**config.mk**
```make
export PLATFORM = ihp-sg13g2
export DESIGN_NAME = morse_key_decoder
export DESIGN_NICKNAME = d
export VERILOG_FILES = /design/src/rtl/morse_key_decoder.sv
export SDC_FILE = /design/constraint.sdc
export NUM_CORES = 1
export LEC_CHECK = 0
export ABC_AREA = 1
export ABC_CLOCK_PERIOD_IN_PS = 1780
export BUFFER_PORTS_ARGS = -buffer_cell sg13g2_buf_2
export CORE_ASPECT_RATIO = 1.25
export CORE_MARGIN = 20
export CORE_UTILIZATION = 50
export DETAILED_ROUTE_END_ITERATION = 16
export GPL_TIMING_DRIVEN = 1
export PLACE_DENSITY = 0.69
export SETUP_SLACK_MARGIN = 0.1
export SYNTH_ARGS = -nofsm -noshare
export SYNTH_HDL_FRONTEND = slang
export SYNTH_SLANG_ARGS = --single-unit
export TNS_END_PERCENT = 20
```
**constraint.sdc**
```tcl
create_clock -name clk -period 1.78 [get_ports clk]
set_input_delay 0.089 -clock clk [delete_from_list [all_inputs] [get_ports clk]]
set_output_delay 0.089 -clock clk [all_outputs]
set_load 0.03 [all_outputs]
```
**src/rtl/morse_key_decoder.sv**
```systemverilog
// ---------------------------------------------------------------------------
// morse_key_decoder
//   Times key presses on a single Morse key input. Each press is classified
//   as a dot or a dash, and a long release marks the end of a letter. The
//   completed letter is reported as a 3-bit index (A..H = 0..7) that matches
//   the transmitter lookup table.
//
// Ports:
//   clk           in   system clock
//   reset_n       in   asynchronous active-low reset
//   enable        in   1 = decode, 0 = freeze prescaler, FSM and counters
//   key_in        in   raw key, 1 = pressed (asynchronous)
//   key_level     out  synchronized key level (2-cycle latency)
//   busy          out  letter in progress (FSM not IDLE)
//   letter_valid  out  one-cycle pulse when a letter completes
//   letter_index  out  decoded letter 0..7, held until the next pulse
//   letter_known  out  pattern matched A..H, held with the index
//   symbols       out  captured pattern, bit0 = first symbol, 1 = dash
//   symbol_count  out  number of captured symbols (0..4)
// ---------------------------------------------------------------------------
module morse_key_decoder #(
    parameter int TICK_CYCLES      = 6250000,
    parameter int DOT_MAX_TICKS    = 8,
    parameter int LETTER_GAP_TICKS = 12,
    parameter int MAX_SYMBOLS      = 4
) (
    input  logic       clk,
    input  logic       reset_n,
    input  logic       enable,
    input  logic       key_in,
    output logic       key_level,
    output logic       busy,
    output logic       letter_valid,
    output logic [2:0] letter_index,
    output logic       letter_known,
    output logic [3:0] symbols,
    output logic [2:0] symbol_count
);

    localparam int               PRESC_W    = (TICK_CYCLES > 1) ? $clog2(TICK_CYCLES) : 1;
    localparam logic [PRESC_W-1:0] PRESC_LAST = PRESC_W'(TICK_CYCLES - 1);
    localparam logic [7:0]       DOT_MAX_C  = 8'(DOT_MAX_TICKS);
    localparam logic [7:0]       GAP_C      = 8'(LETTER_GAP_TICKS);
    localparam logic [2:0]       MAX_SYM_C  = 3'(MAX_SYMBOLS);

    typedef enum logic [1:0] {
        IDLE  = 2'd0,
        MARK  = 2'd1,
        SPACE = 2'd2,
        EMIT  = 2'd3
    } state_t;

    state_t               state_q, state_d;
    logic                 key_meta_q, key_sync_q;
    logic [PRESC_W-1:0]   presc_q;
    logic                 tick;
    logic [7:0]           press_q, press_d;
    logic [7:0]           gap_q, gap_d;
    logic [3:0]           shift_q, shift_d;
    logic [2:0]           count_q, count_d;
    logic                 ovf_q, ovf_d;
    logic                 valid_q, valid_d;
    logic [2:0]           index_q, index_d;
    logic                 known_q, known_d;
    logic [3:0]           sym_q, sym_d;
    logic [2:0]           symcnt_q, symcnt_d;
    logic [2:0]           dec_index;
    logic                 dec_known;
    logic [7:0]           press_inc, gap_inc;
    logic                 is_dash;

    // Synchronizer keeps running while disabled so the LED echo stays live;
    // only the timing logic is frozen.
    always_ff @(posedge clk or negedge reset_n) begin
        if (!reset_n) begin
            key_meta_q <= 1'b0;
            key_sync_q <= 1'b0;
        end else begin
            key_meta_q <= key_in;
            key_sync_q <= key_meta_q;
        end
    end

    always_ff @(posedge clk or negedge reset_n) begin
        if (!reset_n) begin
            presc_q <= '0;
        end else if (enable) begin
            presc_q <= (presc_q == PRESC_LAST) ? '0 : presc_q + 1'b1;
        end
    end

    assign tick = enable && (presc_q == PRESC_LAST);

    // Saturating tick counters: a key held forever must still read as a dash.
    assign press_inc = (press_q == 8'hFF) ? 8'hFF : press_q + 8'd1;
    assign gap_inc   = (gap_q == 8'hFF) ? 8'hFF : gap_q + 8'd1;
    assign is_dash   = (press_q > DOT_MAX_C);

    // Unused high pattern bits are always zero, so full 4-bit compares are safe.
    always_comb begin
        dec_index = 3'd0;
        dec_known = 1'b0;
        if (!ovf_q) begin
            case (count_q)
                3'd1: if (shift_q == 4'b0000) begin dec_index = 3'd4; dec_known = 1'b1; end
                3'd2: if (shift_q == 4'b0010) begin dec_index = 3'd0; dec_known = 1'b1; end
                3'd3: begin
                    if (shift_q == 4'b0001) begin dec_index = 3'd3; dec_known = 1'b1; end
                    if (shift_q == 4'b0011) begin dec_index = 3'd6; dec_known = 1'b1; end
                end
                3'd4: begin
                    if (shift_q == 4'b0001) begin dec_index = 3'd1; dec_known = 1'b1; end
                    if (shift_q == 4'b0101) begin dec_index = 3'd2; dec_known = 1'b1; end
                    if (shift_q == 4'b0100) begin dec_index = 3'd5; dec_known = 1'b1; end
                    if (shift_q == 4'b0000) begin dec_index = 3'd7; dec_known = 1'b1; end
                end
                default: ;
            endcase
        end
    end

    always_comb begin
        state_d  = state_q;
        press_d  = press_q;
        gap_d    = gap_q;
        shift_d  = shift_q;
        count_d  = count_q;
        ovf_d    = ovf_q;
        valid_d  = 1'b0;
        index_d  = index_q;
        known_d  = known_q;
        sym_d    = sym_q;
        symcnt_d = symcnt_q;
        case (state_q)
            IDLE: begin
                if (tick && key_sync_q) begin
                    state_d = MARK;
                    press_d = 8'd1;
                end
            end
            MARK: begin
                if (tick) begin
                    if (key_sync_q) begin
                        press_d = press_inc;
                    end else begin
                        if (count_q < MAX_SYM_C) begin
                            shift_d[count_q[1:0]] = is_dash;
                            count_d = count_q + 3'd1;
                        end else begin
                            ovf_d = 1'b1;
                        end
                        state_d = SPACE;
                        gap_d   = 8'd1;
                    end
                end
            end
            SPACE: begin
                if (tick) begin
                    if (key_sync_q) begin
                        state_d = MARK;
                        press_d = 8'd1;
                    end else begin
                        gap_d = gap_inc;
                        if (gap_inc >= GAP_C) begin
                            state_d = EMIT;
                        end
                    end
                end
            end
            EMIT: begin
                if (enable) begin
                    valid_d  = 1'b1;
                    index_d  = dec_index;
                    known_d  = dec_known;
                    sym_d    = shift_q;
                    symcnt_d = count_q;
                    shift_d  = 4'd0;
                    count_d  = 3'd0;
                    ovf_d    = 1'b0;
                    state_d  = IDLE;
                end
            end
            default: state_d = IDLE;
        endcase
    end

    always_ff @(posedge clk or negedge reset_n) begin
        if (!reset_n) begin
            state_q  <= IDLE;
            press_q  <= 8'd0;
            gap_q    <= 8'd0;
            shift_q  <= 4'd0;
            count_q  <= 3'd0;
            ovf_q    <= 1'b0;
            valid_q  <= 1'b0;
            index_q  <= 3'd0;
            known_q  <= 1'b0;
            sym_q    <= 4'd0;
            symcnt_q <= 3'd0;
        end else begin
            state_q  <= state_d;
            press_q  <= press_d;
            gap_q    <= gap_d;
            shift_q  <= shift_d;
            count_q  <= count_d;
            ovf_q    <= ovf_d;
            valid_q  <= valid_d;
            index_q  <= index_d;
            known_q  <= known_d;
            sym_q    <= sym_d;
            symcnt_q <= symcnt_d;
        end
    end

    assign key_level    = key_sync_q;
    assign busy         = (state_q != IDLE);
    assign letter_valid = valid_q;
    assign letter_index = index_q;
    assign letter_known = known_q;
    assign symbols      = sym_q;
    assign symbol_count = symcnt_q;

endmodule

```
# Word-level counts from Yosys, hierarchy flattened
# Index checks and enable logic that the tools add are counted.
# totals
register_bits	63
out_inout_bits	14
word_cells	124
# classes
addsub	4
magnitude_cmp	5
eq_ne	26
mux	60
n_reduce_logical	15
# op_table
cell	n
$mux 8	11
$mux 3	10
$pmux 8 s3	1
$add 23x1->23 const B	1
$eq 23x23->1 const B	1
$mux 23	1
$ne 2x2->1 const B	10
$add 8x1->8 const B	2
$eq 8x8->1 const B	2
$mux 1	16
$mux 2	8
$mux 4	4
$pmux 8 s2	1
$reduce_and 5->1	3
$reduce_and 6->1	2
$pmux 3 s3	1
$eq 4x2->1 const B	2
$eq 4x3->1 const B	2
$ge 8x4->1 const B	1
$gt 8x4->1 const B	1
$pmux 2 s4	1
$pmux 4 s2	1
$eq 3x2->1 const B	2
$pmux 3 s2	1
20 further kinds	25

# Logic depth before layout (Yosys ltp)
# Gate-level depths: netlist of run 1.
# depth
depth_word	9
depth_mapped	13

# Worst setup path after synthesis of run 1
# OpenSTA, ideal clock, no wires.
# synth_path
path_type	flip-flop to flip-flop
start	register presc_q[10]
end	register shift_q[3]
setup_ns	0.127
arrival_time_ns	1.014
required_ns	1.653
slack_ns	0.639
path_stages_with_launch	11
n_path_buf	0
path_cell_list	dfrbpq_1 > nand2_2 > nor2_2 > nand3_1 > nor2_2 > nand2_2 > a21oi_2 > nand2_2 > nor2_2 > nand2b_1 > o21ai_1
# synth_via
elab_chain_cells	4
# synth_lines
element	line_no	text
start: declaration	55	logic [PRESC_W-1:0] presc_q;
start signal: assignment	88	presc_q <= (presc_q == PRESC_LAST) ? '0 : presc_q + 1'b1;
$eq 23x23->1	92	assign tick = enable && (presc_q == PRESC_LAST);
$logic_and 1x1->1	92	
$ne 2x2->1 (no source line)	-	
$reduce_and 5->1 (no source line)	-	
end signal: assignment	204	shift_q <= shift_d;
end: declaration	59	logic [3:0] shift_q, shift_d;
# Every way passes these cells.
# A chain may end at the register's enable or synchronous reset.

# Final worst setup path of run 1
# layout_path
start	register presc_q[10]
end	register gap_q[6]
# layout_via
elab_chain_cells	4
word_cells_on_any_way	5
classes_between	3 x eq/ne; 2 x reduce/logical
# layout_lines
element	line_no	text
$eq 23x23->1 (*)	92	
$logic_and 1x1->1 (*)	92	
$ne 2x2->1 (no source line)	-	
$reduce_and 5->1 (no source line) (*)	-	
end signal: assignment	203	gap_q <= gap_d;
end: declaration	58	logic [7:0] gap_q, gap_d;
# Every way passes the cells marked *; elsewhere a longest branch is shown, timed or not.

==> results of run 1 <==
registers in the layout (all words and copies together) (netlist names):
name / cells
key_level: 1
symbols: 4
gap_q: 8
shift_q: 4
letter_known: 1
press_q: 8
key_meta_q: 1
symbol_count: 3
presc_q: 23
letter_valid: 1
count_q: 3
state_q: 2
ovf_q: 1
letter_index: 3
placed cells by master, fill, tap and decap left out, types with 12 or more instances in the layout:
cell	instances
nand2_1	72
a21oi_1	28
buf_2	17
buf_8	16
buf_1	12
nor3_1	13
nand3_1	20
inv_1	51
dfrbpq_1	63
nor2_1	51
o21ai_1	34
cell families (layout without fill, tap and decap cells):
logic type / Yosys count / count (layout) / synth area share, %
xor+xnor: 13 / 13 / 3.14
mux: 1 / 1 / 0.302
buf+inv: 60 / 106 / 6.22
flops: 63 / 63 / 51.3
simple gates: 205 / 205 / 28.8
compound gates: 66 / 66 / 10.2
cells in the mapped netlist (2+ instances only):
master,number
nor2b_1,7
xor2_1,2
a21oi_1,28
nor3_1,13
nand2b_1,6
inv_2,5
nor2_1,51
nand4_1,4
nor4_1,3
nand2_2,10
dfrbpq_1,63
inv_1,50
o21ai_1,34
nand2_1,72
nor2_2,10
xnor2_1,11
nand3_1,20
nor3_2,5
worst max path at each step:
stage	start	end	slack, ns	cells past startpoint
after global placement	presc_q[10]	press_q[7]	0.38	8
after CTS	presc_q[17]	gap_q[6]	0.31	10
after detailed placement	presc_q[10]	gap_q[6]	0.32	10
final	presc_q[10]	gap_q[6]	0.31	10
after global routing	presc_q[10]	gap_q[6]	0.13	10
after floorplan	presc_q[10]	shift_q[3]	0.64	10
area by class of cell:
type                    count  area (sq um)
clock buffers              17           392
clock inverters             1          5.44
fillers                   603          4770
inverters                  56           319
multi-input cells         285          2550
flip-flops and latches     63          3090
repair buffers             32           290
routing by layer:
layer | up-vias | part of all wire, % | track usage, %
Metal1 | 1460 | - | -
Metal2 | 1158 | 55 | 15.5
Metal3 | 45 | 43 | 9.55
Metal4 | 6 | 1.9 | 0
Metal5 | - | 0.22 | 0
through the flow:
step           cells  hold slack [ns]
2_1_floorplan    408            0.121
3_3_place_gp     433            0.183
3_5_place_dp     433            0.184
4_1_cts          454            0.203
5_1_grt          454            0.197
6_report         454            0.201
report_power, final:
| part | switching (mW) | internal (mW) | total, mW |
|---|---|---|---|
| logic | 0.0869 | 0.0745 | 0.161 |
| registers | 0.0540 | 2.00 | 2.05 |
| clock network | 0.385 | 0.677 | 1.06 |
| total | 0.526 | 2.75 | 3.28 |
==> flow_metrics.py, run 1 <==
metrics = {
    "outcome": {
        "status": "finished with violations",
        "violations": "max-fanout violations",
    },
    "cts": {
        "cts.sinks": 63,
        "clockRootBuffer": "buf_4",
        "clockBufferDepth": 2,
        "htree_levels": 4,
        "cts_buffers": 17,
        "clk_latency_ns": 0.33,
        "cts-resized-gates": 0,
        "postCtsSetupBuffers": 0,
        "hold_buffers": 3,
        "cts.clk_slew.worst_paths_ns": 0.03,
        "cts_tree": "built",
    },
    "floorplanning": {
        "rows": 31,
        "die_height_um": 163,
        "die_w_um": 138,
        "num_tap_cells": 0,
        "ioPinCount": 18,
        "initial_core_util_pct": 52.6,
        "die-area_sq_mm": 0.0224,
        "core-area_sq_mm": 0.0114,
    },
    "critical_path": {
        "cp_max_fo": 8,
        "critical_path.max_stage_delay_ns": 0.31,
        "r2r_cells": 10,
        "slowest_stage": "nand3_1",
        "r2r-end": "gap_q[6]",
        "path_buf_inv": 1,
        "cp-end-kind": "flop",
        "cp.arrival_ns": 1.67,
        "crit_path_cell_trace": "nand2_2 -> nor2_2 -> nand2_1 -> nor2_1 -> nand3_1 -> inv_4 -> nand2_1 -> a21oi_1 -> o21ai_1 -> o21ai_1",
        "cp_top_family": "simple AND/OR/NAND/NOR gates",
        "cp-start-kind": "flop",
        "ff2ff_setup_slack_ns": 0.31,
        "r2r-start": "presc_q[10]",
        "cp_data_required_time_ns": 1.98,
        "criticalPathCategory": "flop to flop",
    },
    "sta": {
        "finalHoldViolations": 0,
        "setup_tns_ns": 0,
        "finalSetupViolCount": 0,
        "fmax_mhz": 679,
        "rsz0062_at_grt": "no",
        "slew_headroom_pct": 85.9,
        "drv_slew": 0,
        "worst_slack_ns": 0.308,
        "drv_fanout": 1,
        "period_needed_ns": 1.47,
        "period_share_pct": 82.7,
        "worst_pin_slew_ns": 0.353,
        "fin_skew_ns": 0.00386,
    },
    "route": {
        "drtAntennaViolNets": 0,
        "initialDrtViolationCount": 141,
        "route.metal3.wl_um": 3990,
        "dr.pass1.iters": 4,
        "via_per_inst": 5.88,
        "routedWlPerCell_um": 20.6,
        "finalWirelength_um": 9350,
        "num_vias": 2669,
        "wl_metal2_um": 5160,
        "drcViolationCount": 0,
        "wl_metal4_um": 174,
    },
    "place": {
        "gp_congestion": 0.503,
        "dpl.hpwl_um": 7150,
        "placed_cell_area_sq_mm": 0.00620,
        "preCtsSetupSlack_ns": 0.322,
        "portBuffers": 17,
    },
    "global_route": {
        "antenna_found_initial": 0,
        "grt_pass1_wl_um": 15400,
        "overflow": 0,
        "grt_max_degree": 17,
        "first_global_vias": 2680,
        "grt_util_all_layers_pct": 6.08,
    },
    "finish": {
        "final_util_pct": 58.2,
        "antenna_cells": 0,
        "final_nets": 459,
        "syn2layout_area_growth_pct": 10.5,
        "post-route-cell-area_sq_mm": 0.00664,
        "drive_gt1_share_pct": 14.8,
    },
    "hold_path": {
        "hp-start": "key_meta_q",
        "hold_class": "flop to flop",
        "hold_end": "key_level",
        "min_path_cells": 0,
    },
    "power_and_ir_drop": {
        "total_power_mw": 3.28,
        "ir_drop_v": 0.00453,
        "p_leak_nw": 337,
        "power.density_mw_per_mm2": 493,
    },
    "synthesis": {
        "syn_area_sq_mm": 0.00601,
        "syn_area_per_cell_sq_um": 14.7,
        "ys_types": 32,
        "yosysTopAreaCellShare_pct": 51.3,
        "syn-num-nets": 412,
        "yosys_register_bits": 63,
        "synth_area_leader_cell": "dfrbpq_1",
        "synthTopCellsByArea": "dfrbpq_1, nand2_1, nor2_1, o21ai_1, inv_1",
        "yosys_warnings": 1,
        "ys.flop_type": "dfrbpq_1",
        "yosysSeqAreaShare_pct": 51.3,
        "syn_inst": 408,
    },
    "flow_run": {
        "cap_violations": 0,
    },
}
(Power assumes the default switching activity.)
==> run 2: changes to the inputs <==
- ABC_CLOCK_PERIOD_IN_PS: 1780 -> 1500
- clock period: 1.78 -> 1.5 ns (I/O delays scaled with it)
==> run 2 against run 1 <==
The run still ends with max-fanout violations unresolved. Setup slack got worse by 0.15 ns. Total power rose by 18%. Sequential power rose by 20%. Cell count rose by 4.4%. Global-route usage barely moved. Combinational power rose by 16%. Via count rose by 3.7%. Utilization rose by 1.6 points. Die area did not move. Register-to-register slack got worse by 0.15 ns. Highest routed layer is now Metal4.
==> flow_metrics.py, run 2 (synthesis results as in run 1) <==
metrics = {
    "sta": {
        "rsz0062_at_grt": "yes",
        "slew_headroom_pct": 90.4,
        "drv_fanout": 1,
        "worst_slack_ns": 0.161,
        "fmax_mhz": 747,
        "period_share_pct": 89.3,
        "period_needed_ns": 1.34,
        "finalSetupViolCount": 0,
        "worst_pin_slew_ns": 0.242,
        "finalHoldViolations": 0,
        "holdWs_ns": 0.197,
        "setup_tns_ns": 0,
        "drv_slew": 0,
        "fin_skew_ns": 0.00574,
    },
    "power_and_ir_drop": {
        "switching_power_mw": 0.606,
        "p_int_mw": 3.27,
        "ir_drop_v": 0.00536,
        "p_sw_share_pct": 15.6,
        "clkPwrFrac_pct": 32.1,
        "p_leak_nw": 318,
        "power.density_mw_per_mm2": 568,
        "seq_power_share_pct": 63.1,
        "combPwrFrac_pct": 4.8,
    },
    "cts": {
        "htree_levels": 4,
        "clockRootBuffer": "buf_4",
        "cts.sinks": 63,
        "cts_tree": "built",
        "clk_latency_ns": 0.33,
        "cts_buffers": 17,
        "cts.clk_slew.worst_paths_ns": 0.03,
        "clockBufferDepth": 2,
    },
    "place": {
        "portBuffers": 17,
        "preCtsSetupSlack_ns": 0.137,
        "dpl.cell_count": 440,
        "dpl.hpwl_um": 7000,
        "gp_congestion": 0.502,
    },
    "finish": {
        "regMostFlops": "presc_q",
        "layout_commonest_cell": "nand2_1",
        "reg.largest.list": "presc_q x23, gap_q x8, press_q x8",
        "syn2layout_area_growth_pct": 13.5,
        "layout_common_cells": "nand2_1, dfrbpq_1, nor2_1, inv_1, o21ai_1",
        "final_nets": 479,
        "largest_reg_flops": 23,
        "antenna_cells": 0,
        "drive_gt1_share_pct": 16.0,
        "stdcell_count": 474,
    },
    "critical_path": {
        "criticalPathCategory": "flop to flop",
        "cp-start-kind": "flop",
        "r2r_cells": 11,
        "r2r-end": "shift_q[3]",
        "cp-end-kind": "flop",
        "r2r-start": "presc_q[15]",
        "cp.arrival_ns": 1.55,
        "cp_data_required_time_ns": 1.71,
        "ff2ff_setup_slack_ns": 0.16,
        "cp_max_fo": 7,
    },
    "route": {
        "dr.pass1.iters": 4,
        "via_per_inst": 5.84,
        "drtAntennaViolNets": 0,
        "num_vias": 2769,
        "routedWlPerCell_um": 19.6,
        "drcViolationCount": 0,
        "finalWirelength_um": 9310,
        "initialDrtViolationCount": 83,
    },
    "global_route": {
        "grt_util_all_layers_pct": 6.03,
        "grt_pass1_wl_um": 15500,
        "grt_max_degree": 17,
        "overflow": 0,
        "first_global_vias": 2749,
        "antenna_found_initial": 0,
    },
    "hold_path": {
        "hold_class": "flop to flop",
        "hp-start": "key_meta_q",
        "hold_end": "key_level",
        "min_path_cells": 0,
    },
    "floorplanning": {
        "ioPinCount": 18,
        "core-area_sq_mm": 0.0114,
        "die-area_sq_mm": 0.0224,
        "die_height_um": 163,
        "die_w_um": 138,
        "num_tap_cells": 0,
        "rows": 31,
        "initial_core_util_pct": 52.6,
    },
    "flow_run": {
        "cap_violations": 0,
    },
    "outcome": {
        "status": "finished with violations",
        "violations": "max-fanout violations",
    },
}
-- run 2: worst max-delay path, cell delays in order, from the launching register on --
cell	delay, ns
dfrbpq_1	0.20
inv_2	0.04
nand2_1	0.07
nor2_2	0.08
nand3_1	0.15
nor2_2	0.12
nand2_2	0.10
a21oi_2	0.11
nand2_2	0.12
buf_1	0.10
nor2b_2	0.08
o21ai_1	0.07
-- run 2: power by group through the flow --
stage | clock (mW) | combinational [mW] | sequential (mW)
after floorplan | 0 | 0.123 | 2.45
after global placement | 0 | 0.182 | 2.46
after detailed placement | 0 | 0.180 | 2.46
after CTS | 1.27 | 0.187 | 2.44
after global routing | 1.35 | 0.213 | 2.46
final | 1.24 | 0.187 | 2.45
-- run 2: area by class of cell --
type,instances,area (sq um)
Clock buffer,17,392
Clock inverter,1,5.44
Fill cell,627,4590
Inverter,56,321
Multi-Input combinational cell,285,2570
Sequential cell,63,3090
Timing Repair Buffer,52,443
-- run 2: worst max-delay path by stage --
stage,start,end,slack (ns),cells after the start
after floorplan,presc_q[10],shift_q[3],0.36,10
after global placement,presc_q[17],press_q[0],0.17,10
after detailed placement,presc_q[17],press_q[0],0.14,10
after CTS,presc_q[17],press_q[0],0.13,10
after global routing,presc_q[5],presc_q[19],0.05,10
final,presc_q[15],shift_q[3],0.16,11
-- run 2: what timing repair did --
item,4_1_cts,5_1_grt
setup buffers,0,13
hold buffers,3,0
endpoints found under the setup margin,0,21
hold endpoints to repair,6,0
resized for setup,0,9
-- run 2: per-stage QoR --
stage / utilization (%) / area, sq um / power, mW
detailed placement: 54.7 / 6250 / 2.64
floorplan: - / 6010 / 2.58
global placement: 54.7 / 6250 / 2.64
CTS: 58.7 / 6700 / 3.90
global route: 59.8 / 6820 / 4.02
finish: 59.8 / 6820 / 3.88
-- run 2: routing by layer --
metal / vias up / wire [um] / track usage, %
Metal4: 0 / 142 / 0
Metal5: - / 0 / 0
Metal1: 1493 / - / -
Metal2: 1242 / 5180 / 15.4
Metal3: 34 / 3990 / 9.45
